[src/rtl/mac_result_buffer.sv]
// Result buffer behind a MAC stage: registers the raw result, converts it to a
// saturated int8 value (optional ReLU first) and queues it in a show-ahead FIFO.
module mac_result_buffer #(
  parameter int DEPTH   = 4,
  parameter int RELU_EN = 1
) (
  input  logic                     i_clk,
  input  logic                     i_reset,
  input  logic [10:0]              i_in_data,
  input  logic                     i_in_valid,
  output logic [7:0]               o_out_data,
  output logic                     o_out_valid,
  input  logic                     i_out_ready,
  output logic [$clog2(DEPTH):0]   o_count,
  output logic                     o_full,
  output logic                     o_overflow,
  output logic                     o_sat_flag
);

  localparam int AW = $clog2(DEPTH);
  localparam int CW = AW + 1;

  logic signed [10:0] r_s_data;
  logic               r_s_valid;
  logic [7:0]         r_mem [DEPTH];
  logic [AW-1:0]      r_wr_ptr;
  logic [AW-1:0]      r_rd_ptr;
  logic [CW-1:0]      r_count;
  logic               r_overflow;
  logic               r_sat_flag;

  logic [7:0]         w_conv;
  logic               w_clip;
  logic               w_push;
  logic               w_pop;

  always_ff @(posedge i_clk or posedge i_reset) begin
    if (i_reset) begin
      r_s_valid <= 1'b0;
      r_s_data  <= '0;
    end else begin
      r_s_valid <= i_in_valid;
      r_s_data  <= i_in_data;
    end
  end

  // ReLU clamp has priority and is not counted as saturation.
  always_comb begin
    w_conv = r_s_data[7:0];
    w_clip = 1'b0;
    if ((RELU_EN != 0) && (r_s_data < 0)) begin
      w_conv = 8'h00;
    end else if (r_s_data > 11'sd127) begin
      w_conv = 8'h7f;
      w_clip = 1'b1;
    end else if (r_s_data < -11'sd128) begin
      w_conv = 8'h80;
      w_clip = 1'b1;
    end
  end

  assign o_out_valid = (r_count != '0);
  assign o_full      = (r_count == CW'(DEPTH));
  assign w_pop       = o_out_valid && i_out_ready;
  assign w_push      = r_s_valid && (!o_full || w_pop);

  always_ff @(posedge i_clk) begin
    if (w_push) begin
      r_mem[r_wr_ptr] <= w_conv;
    end
  end

  // DEPTH is a power of two, so pointer wrap is the natural binary rollover.
  always_ff @(posedge i_clk or posedge i_reset) begin
    if (i_reset) begin
      r_wr_ptr   <= '0;
      r_rd_ptr   <= '0;
      r_count    <= '0;
      r_overflow <= 1'b0;
      r_sat_flag <= 1'b0;
    end else begin
      if (w_push) begin
        r_wr_ptr <= r_wr_ptr + AW'(1);
      end
      if (w_pop) begin
        r_rd_ptr <= r_rd_ptr + AW'(1);
      end
      case ({w_push, w_pop})
        2'b10:   r_count <= r_count + CW'(1);
        2'b01:   r_count <= r_count - CW'(1);
        default: r_count <= r_count;
      endcase
      if (r_s_valid && !w_push) begin
        r_overflow <= 1'b1;
      end
      if (w_push && w_clip) begin
        r_sat_flag <= 1'b1;
      end
    end
  end

  assign o_out_data = r_mem[r_rd_ptr];
  assign o_count    = r_count;
  assign o_overflow = r_overflow;
  assign o_sat_flag = r_sat_flag;

endmodule
[config.mk]
export PLATFORM = ihp-sg13g2
export DESIGN_NAME = mac_result_buffer
export DESIGN_NICKNAME = d
export VERILOG_FILES = /design/src/rtl/mac_result_buffer.sv
export SDC_FILE = /design/constraint.sdc
export NUM_CORES = 1
export LEC_CHECK = 0
export BUFFER_PORTS_ARGS = -buffer_cell sg13g2_buf_2
export CORE_UTILIZATION = 35
export DETAILED_ROUTE_END_ITERATION = 16
export GPL_TIMING_DRIVEN = 0
export REMOVE_ABC_BUFFERS = 1
export SYNTH_ARGS = -nofsm -noshare
export SYNTH_HDL_FRONTEND = slang
export SYNTH_SLANG_ARGS = --single-unit
[constraint.sdc]
create_clock -name i_clk -period 1 [get_ports i_clk]
set_input_delay 0.2 -clock i_clk [delete_from_list [all_inputs] [get_ports i_clk]]
set_output_delay 0.2 -clock i_clk [all_outputs]
set_load 0.01 [all_outputs]
==> results.py, run 1 <==
metrics = {
    "global_routing": {
        "grt_usage_pct": 4.41,
        "grt_pass1_wl_um": 9150,
        "overflow": 0,
        "grt_antenna_before_repair": 0,
        "grt_pass1_vias": 1388,
        "grt_max_degree": 9,
    },
    "synthesis": {
        "netlist_instances": 152,
        "synth_cell_types": 30,
        "synthSimpleGateAreaFrac_pct": 5.88,
        "synth_comb_area_leader": "multiplexers",
        "synth_compound_area_share_pct": 4.61,
        "syn_area_um2": 3860,
        "synth_largest_area_cell": "dfrbpq_1",
        "avgSynthCellArea_um2": 25.4,
        "yosys-top-cells-area": "dfrbpq_1, mux2_1, mux4_1",
        "synth_top_area_share_pct": 62.3,
        "muxShareOfSynthArea_pct": 20.1,
        "yosysWarnings": 1,
        "synth-xor-area-share_pct": 1.88,
        "ys_ff_latch": 49,
        "seq_area_frac_synth_pct": 62.3,
        "synth_top_flop_cell": "dfrbpq_1",
    },
    "timing": {
        "fin_setup_tns_ns": -0.418,
        "hold_viol": 0,
        "drv_slew": 0,
        "fin_skew_ns": 0.00166,
        "setup_viol": 9,
        "timing.hold.ws_ns": 0.0460,
        "rsz0062_at_grt": "true",
        "max_freq_mhz": 938,
        "worstMarginPinSlew_ns": 0.232,
        "finalCriticalPeriod_ns": 1.07,
        "layout_setup_ws_ns": -0.0658,
        "fanout_violations": 0,
        "max_slew_margin_pct": 90.8,
        "fin_crit_sh_pct": 107,
    },
    "placement": {
        "io_buffers": 28,
        "dp.final_hpwl_um": 4000,
        "gp_congestion": 0.504,
        "placed_cells": 205,
    },
    "finish": {
        "drive_gt1_share_pct": 23.1,
        "fin_nets": 239,
        "synthToLayoutAreaGrowth_pct": 18.8,
        "fillerInstances": 619,
        "diodes": 0,
        "stdcell_count": 229,
        "layout_common_cells": "dfrbpq_1, mux2_1, buf_2, tiehi, inv_1",
        "final_common_cell": "dfrbpq_1",
    },
    "setup_path": {
        "r2r_setup_slack_ns": 0.01,
        "slowest_delay_ns": 0.23,
        "path_class": "flop to output pin",
        "crit_chain": "buf_16, mux4_1, buf_2",
        "startpoint_type": "flop",
        "slowest_stage": "mux4_1",
        "critPathRequiredTime_ns": 0.80,
        "crit_fanout": 8,
        "cp_data_arrival_time_ns": 0.87,
        "cp-end-kind": "output pin",
    },
    "die": {
        "die_width_um": 140,
        "n_tap_cell": 0,
        "coreArea_um2": 10700,
        "ios": 30,
        "fp.dieH_um": 140,
        "start_util_pct": 36.1,
        "rows": 27,
        "die_area_um2": 19600,
    },
    "clock_network": {
        "tritoncts": "built",
        "cts-root-buf": "buf_4",
        "cts.sinks": 49,
        "clockBufferDepth": 2,
        "numCtsBuffers": 9,
        "htree_num_levels": 3,
        "clock_latency_ns": 0.24,
        "path_clk_slew_ns": 0.05,
    },
    "outcome": {
        "violations": "setup timing",
        "status": "complete, but fails checks",
    },
    "job": {
        "drv_cap": 0,
    },
    "min_path": {
        "hold_class": "input port to flop",
    },
    "routing": {
        "antenna_left": 0,
        "vias_per_cell": 5.54,
        "drt_iter0_markers": 75,
        "drt_wl_total_um": 5720,
        "via_count": 1268,
        "wire_per_inst_um": 25.0,
        "drc": 0,
        "first_pass_iters": 4,
    },
    "pwr": {
        "ir_drop_v": 0.0104,
        "p_per_area_nw_per_um2": 1440,
        "p_leak_nw": 410,
    },
}
[sequential cells by signal (all words and copies together), names as in the netlist]
name,cells
r_s_valid,1
o_sat_flag,1
r_wr_ptr,2
r_s_data,11
r_mem,28
o_count,3
r_rd_ptr,2
o_overflow,1
[power by group]
part	internal, mW	total (mW)	switching, mW
sequential	3.64	3.98	0.341
clock	0.353	0.798	0.445
combinational	1.18	1.80	0.625
[critical path, delay by kind of cell (launching register included)]
kind                   cells  cell delay, ns
buffers and inverters      2            0.18
muxes                      1            0.23
DFF                        1            0.21
[logic make-up (layout without fill, tap and decap cells)]
logic type / Yosys count / count (layout)
buffers and inverters: 21 / 71
XOR/XNOR: 5 / 5
other: 2 / 29
flip-flops: 49 / 49
multiplexers: 35 / 35
AO/OA/AOI/OAI: 18 / 18
AND/OR/NAND/NOR: 22 / 22
[stage by stage]
step | power (mW) | setup WS, ns | instance area (µm²) | util, %
global placement | 5.64 | -0.368 | 4190 | 39.2
floorplan | 5.08 | -0.0829 | 3930 | -
global route | 6.92 | -0.140 | 4580 | 42.9
CTS | 6.64 | -0.0879 | 4530 | 42.4
finish | 6.58 | -0.0658 | 4580 | 42.9
detailed placement | 5.69 | -0.378 | 4230 | 39.6
[per-layer routing]
layer	global-route usage [%]	vias to the layer above	wire length (µm)
Metal5	0	-	0
Metal4	0	0	52
Metal3	6.76	14	2550
Metal2	11.4	557	3120
Metal1	-	697	-
[synth_stat cells, types with 2 or more instances]
library cell and instances:
mux2_1 28, nor2b_1 2, a21oi_1 10, and4_1 3
buf_2 2, buf_1 2, nand3_1 2, xnor2_1 4
mux4_1 7, buf_8 3, o21ai_1 5, nand2_1 4
inv_1 13, a221oi_1 2, nand2b_1 2, dfrbpq_1 49
[path summary, 6_finish.rpt]
check	end	from	depth (start not counted)
setup / recovery	o_out_data[1]	r_rd_ptr[0]	3
hold / removal	r_s_data[7]	i_in_data[7]	1
setup reg to reg	r_mem[2][2]	o_count[0]	5
hold reg to reg	o_overflow	o_overflow	1
max in group asynchronous	r_s_data[8]	i_reset	4
min in group asynchronous	r_s_data[4]	i_reset	3
[layout make-up]
class | count | area, µm² | share of cell area (%)
clock buffer | 9 | 131 | 2.85
clock inverter | 7 | 38.1 | 0.832
inverter | 13 | 70.8 | 1.55
multi-input combinational | 80 | 1260 | 27.5
sequential | 49 | 2410 | 52.5
tie | 29 | 210 | 4.60
timing repair buffer | 42 | 466 | 10.2
[timing repair]
item | in CTS | in global routing
hold buffers | 0 | 0
setup buffers | 5 | 3
setup endpoints to repair | 37 | 37
pin swaps | 4 | 0
gates resized for setup | 10 | 0
No activity file was read; power rests on OpenSTA's default activity.
==> run 2: changes to the inputs <==
--- a/config.mk
+++ b/config.mk
@@ -6,6 +6,7 @@
 export NUM_CORES = 1
 export LEC_CHECK = 0
 export BUFFER_PORTS_ARGS = -buffer_cell sg13g2_buf_2
+export CORE_ASPECT_RATIO = 2
 export CORE_UTILIZATION = 35
 export DETAILED_ROUTE_END_ITERATION = 16
 export GPL_TIMING_DRIVEN = 0
==> run 2 against run 1 <==
- the run now ends clean
- first-iteration DRC count decreased by 27%
- power increased by 6.3%
- via count increased by 0.47%
- register-to-register slack improved by 0.05 ns
- clock skew increased by 0.00097 ns
- non-clock buffer count increased by 5
- routed wire length increased by 6.2%
- design area increased by 2.4%
- count of clock-buffer cells in the layout unchanged
- maximum frequency increased by 6.6%
- setup slack improved by 0.066 ns
==> results.py, run 2 (same netlist as run 1, synthesis figures left out) <==
metrics = {
    "clock_network": {
        "cts.sinks": 49,
        "tritoncts": "built",
        "cts-root-buf": "buf_8",
        "path_clk_slew_ns": 0.03,
        "htree_num_levels": 3,
        "clock_latency_ns": 0.17,
        "clockBufferDepth": 2,
        "numCtsBuffers": 9,
    },
    "pwr": {
        "ir_drop_v": 0.00703,
        "finalPower_mw": 7.00,
        "p_per_area_nw_per_um2": 1490,
        "p_leak_nw": 396,
    },
    "routing": {
        "vias_per_cell": 5.44,
        "via_count": 1274,
        "antenna_left": 0,
        "drt_iter0_markers": 55,
        "first_pass_iters": 4,
        "drt_wl_total_um": 6070,
        "wire_per_inst_um": 26.0,
        "drc": 0,
    },
    "finish": {
        "drive_gt1_share_pct": 24.4,
        "layout_common_cells": "dfrbpq_1, buf_2, mux2_1, tiehi, inv_1",
        "diodes": 0,
        "regMostFlops": "r_mem",
        "final_util_pct": 44.2,
        "synthToLayoutAreaGrowth_pct": 21.6,
        "stdcell_count": 234,
        "final_cell_area_um2": 4690,
        "largest_register_ffs": 28,
        "fin_nets": 244,
        "final_common_cell": "dfrbpq_1",
        "fillerInstances": 635,
    },
    "setup_path": {
        "slowest_stage": "mux4_1",
        "crit_buf_inv": 2,
        "cp-end-kind": "output pin",
        "path_delay_family": "multiplexers",
        "crit_fanout": 8,
        "cp_data_arrival_time_ns": 0.80,
        "path_class": "flop to output pin",
        "startpoint_type": "flop",
        "slowest_delay_ns": 0.23,
        "crit_chain": "buf_16, mux4_1, buf_2",
        "critPathRequiredTime_ns": 0.80,
    },
    "global_routing": {
        "overflow": 0,
        "grt_max_degree": 9,
        "grt_most_used_layer": "Metal2",
        "grtUsagemetal2_pct": 13.6,
        "grt_pass1_vias": 1412,
        "grt_antenna_before_repair": 0,
        "grt_pass1_wl_um": 9590,
        "metal4_usage_pct": 0,
        "grtUsagemetal3_pct": 5.98,
        "grt_usage_pct": 4.63,
    },
    "placement": {
        "placed_cells": 204,
        "dp.final_hpwl_um": 4350,
        "place_ws_ns": -0.371,
        "io_buffers": 28,
        "placed_area_um2": 4220,
        "gp_congestion": 0.477,
    },
    "timing": {
        "max_slew_margin_pct": 91.0,
        "setup_viol": 0,
        "finalCriticalPeriod_ns": 0.999,
        "fin_setup_tns_ns": 0,
        "rsz0062_at_grt": "true",
        "max_freq_mhz": 1000,
        "fin_skew_ns": 0.00263,
        "layout_setup_ws_ns": 0.000615,
        "fin_crit_sh_pct": 99.9,
        "drv_slew": 0,
        "hold_viol": 0,
        "worstMarginPinSlew_ns": 0.225,
        "fanout_violations": 0,
        "timing.hold.ws_ns": 0.110,
    },
    "die": {
        "coreArea_um2": 10600,
        "rows": 38,
        "ios": 30,
        "fp.dieH_um": 183,
        "n_tap_cell": 0,
        "start_util_pct": 36.3,
        "die_area_um2": 20000,
        "die_width_um": 109,
    },
    "min_path": {
        "hold_class": "input port to flop",
    },
    "outcome": {
        "status": "finished, final reports clean",
    },
    "job": {
        "drv_cap": 0,
    },
}
## run 2: cell count changes in the layout (fill, tap and decap cells not counted)
cell / delta
dfrbpq_2: +2
buf_1: +3
buf_8: +8
dfrbpq_1: -2
buf_2: +3
buf_4: -9
## run 2: layout make-up
type                    count  area, µm²  share of cell area, %
inverters                  13       70.8                   1.51
clock buffers               9        212                   4.53
flip-flops and latches     49       2410                   51.4
multi-input cells          80       1260                   26.8
repair buffers             47        492                   10.5
tie cells                  29        210                   4.49
clock inverters             7       38.1                  0.812
## run 2: final timing paths
kind	start	end	slack, ns	cells past startpoint
min in group asynchronous	i_reset	o_overflow	0.44	3
worst max-delay path	r_rd_ptr[0]	o_out_data[0]	0.0006	3
worst min register to register	o_overflow	o_overflow	0.29	1
max in group asynchronous	i_reset	r_s_data[2]	0.27	4
worst max register to register	o_count[0]	r_mem[2][5]	0.06	4
worst min-delay path	i_in_valid	r_s_valid	0.11	1
## run 2: layer usage
layer	up-vias	wire length, µm
Metal3	6	2250
Metal1	708	-
Metal5	-	0
Metal2	560	3810
Metal4	0	19
## run 2: power breakdown
group          internal (mW)  switching [mW]
Sequential              3.66           0.347
Combinational           1.18           0.639
Clock                  0.683           0.490
Total                   5.52            1.48
## run 2: what timing repair did
action,4_1_cts,5_1_grt
setup endpoints to repair,35,35
pin swaps,4,1
gates resized for setup,13,0
gates cloned,0,0
setup buffers,6,8
hold buffers,0,0
==> run 3: changes to the inputs <==
--- a/config.mk
+++ b/config.mk
@@ -11,6 +11,7 @@
 export DETAILED_ROUTE_END_ITERATION = 16
 export GPL_TIMING_DRIVEN = 0
 export REMOVE_ABC_BUFFERS = 1
+export SETUP_SLACK_MARGIN = 0.1
 export SYNTH_ARGS = -nofsm -noshare
 export SYNTH_HDL_FRONTEND = slang
 export SYNTH_SLANG_ARGS = --single-unit
==> run 3 against run 2 <==
- power up 0.89%
- final cell count up 1.3%
- first-iteration DRC count up 3.6%
- global-route usage about the same
- combinational power up 5%
- maximum frequency down 0.15%
- worst hold slack about the same
- register-to-register slack better by 0.02 ns
- the flow now finishes with violations (setup timing)
- clock skew about the same
- largest cell class unchanged
- critical path depth unchanged
==> results.py, run 3 (same netlist as run 1, synthesis figures left out) <==
metrics = {
    "outcome": {
        "status": "complete, but fails checks",
        "violations": "setup timing",
    },
    "finish": {
        "diodes": 0,
        "largest_register_ffs": 28,
        "synthToLayoutAreaGrowth_pct": 23.4,
        "layout_common_cells": "dfrbpq_1, mux2_1, buf_2, tiehi, inv_1",
        "final_util_pct": 44.8,
        "drive_gt1_share_pct": 24.9,
        "stdcell_count": 237,
        "final_common_cell": "dfrbpq_1",
        "final_cell_area_um2": 4760,
        "fin_nets": 247,
        "regMostFlops": "r_mem",
    },
    "routing": {
        "drc": 0,
        "wire_per_inst_um": 25.6,
        "drt_wl_total_um": 6060,
        "first_pass_iters": 4,
        "vias_per_cell": 5.37,
        "via_count": 1273,
        "drt_iter0_markers": 57,
        "antenna_left": 0,
    },
    "placement": {
        "dp.final_hpwl_um": 4350,
        "io_buffers": 28,
        "placed_cells": 204,
        "gp_congestion": 0.477,
        "placed_area_um2": 4220,
        "place_ws_ns": -0.371,
    },
    "timing": {
        "rsz0062_at_grt": "true",
        "max_slew_margin_pct": 91.0,
        "finalCriticalPeriod_ns": 1.00,
        "max_freq_mhz": 999,
        "fin_setup_tns_ns": -0.000873,
        "timing.hold.ws_ns": 0.109,
        "hold_viol": 0,
        "worstMarginPinSlew_ns": 0.225,
        "fin_skew_ns": 0.00273,
        "drv_slew": 0,
        "fanout_violations": 0,
        "layout_setup_ws_ns": -0.000873,
        "fin_crit_sh_pct": 100,
        "setup_viol": 1,
    },
    "die": {
        "ios": 30,
        "n_tap_cell": 0,
        "coreArea_um2": 10600,
        "rows": 38,
        "fp.dieH_um": 183,
        "start_util_pct": 36.3,
        "die_area_um2": 20000,
        "die_width_um": 109,
    },
    "clock_network": {
        "numCtsBuffers": 9,
        "path_clk_slew_ns": 0.03,
        "tritoncts": "built",
        "cts-root-buf": "buf_8",
        "clock_latency_ns": 0.18,
        "htree_num_levels": 3,
        "cts.sinks": 49,
        "clockBufferDepth": 2,
    },
    "global_routing": {
        "overflow": 0,
        "grt_usage_pct": 4.67,
        "grt_pass1_vias": 1433,
        "grt_pass1_wl_um": 9680,
        "grt_max_degree": 9,
        "grt_antenna_before_repair": 0,
    },
    "setup_path": {
        "r2r-start": "o_count[2]",
        "r2r_setup_slack_ns": 0.08,
        "crit_fanout": 8,
        "path_class": "flop to output pin",
        "startpoint_type": "flop",
        "rr_endpoint": "r_mem[2][5]",
        "reg2reg_depth": 4,
        "cp_data_arrival_time_ns": 0.80,
        "endpoint": "o_out_data[0]",
        "cp-end-kind": "output pin",
        "critPathRequiredTime_ns": 0.80,
        "startpoint": "r_rd_ptr[0]",
    },
    "pwr": {
        "power_frac_seq_pct": 56.3,
        "pwr-share-comb_pct": 27.0,
        "clkPwrFrac_pct": 16.7,
        "ir_drop_v": 0.00723,
        "p_sw_share_pct": 21.1,
        "internal_power_mw": 5.57,
        "p_leak_nw": 393,
        "switching_power_mw": 1.49,
        "p_per_area_nw_per_um2": 1480,
        "finalPower_mw": 7.06,
    },
    "job": {
        "drv_cap": 0,
    },
    "min_path": {
        "hold_class": "input port to flop",
    },
}
run 3: cell types whose count changed in the layout (fill, tap and decap cells not counted):
cell,change
buf_2,-3
dfrbpq_1,-1
buf_8,+3
dfrbpq_2,+1
and2_1,-1
buf_1,+3
and2_2,+1
run 3: power by group through the flow:
stage	clock (mW)	sequential (mW)	combinational, mW
2_1_floorplan	0	3.96	1.12
3_3_place_gp	0	4.09	1.56
3_5_place_dp	0	4.03	1.67
4_1_cts	1.21	3.99	1.89
5_1_grt	1.27	4.06	2.09
6_report	1.18	3.97	1.91
run 3: layout make-up:
class	count	area [µm²]
clock buffers	9	212
clock inverters	7	38.1
fillers	635	5860
inverters	13	70.8
multi-input cells	80	1260
flip-flops and latches	49	2410
tie cells	29	210
repair buffers	50	557
run 3: worst max-delay path, cell delays in order (launching register included):
cell	delay (ns)
dfrbpq_2	0.21
buf_16	0.09
mux4_1	0.23
buf_2	0.09
run 3: worst min path at each step:
| stage | from | slack (ns) | endpoint | depth (start not counted) |
|---|---|---|---|---|
| after global placement | o_overflow | 0.27 | o_overflow | 1 |
| after floorplan | i_in_data[0] | 0.23 | r_s_data[0] | 0 |
| final | i_in_valid | 0.11 | r_s_valid | 1 |
| after CTS | i_in_data[9] | 0.1 | r_s_data[9] | 1 |
| after global routing | i_in_data[5] | 0.09 | r_s_data[5] | 1 |
| after detailed placement | o_sat_flag | 0.27 | o_sat_flag | 2 |
run 3: layer usage:
metal / global-route usage [%] / wire (µm) / up-vias
Metal1: - / - / 716
Metal5: 0 / 0 / -
Metal4: 0 / 52 / 0
Metal2: 13.8 / 3780 / 545
Metal3: 6.03 / 2230 / 12
run 3: repair_timing:
action / 4_1_cts / 5_1_grt
pin swaps: 6 / 2
setup endpoints to repair: 37 / 34
hold buffers: 0 / 0
setup buffers: 13 / 4
gates resized for setup: 16 / 4
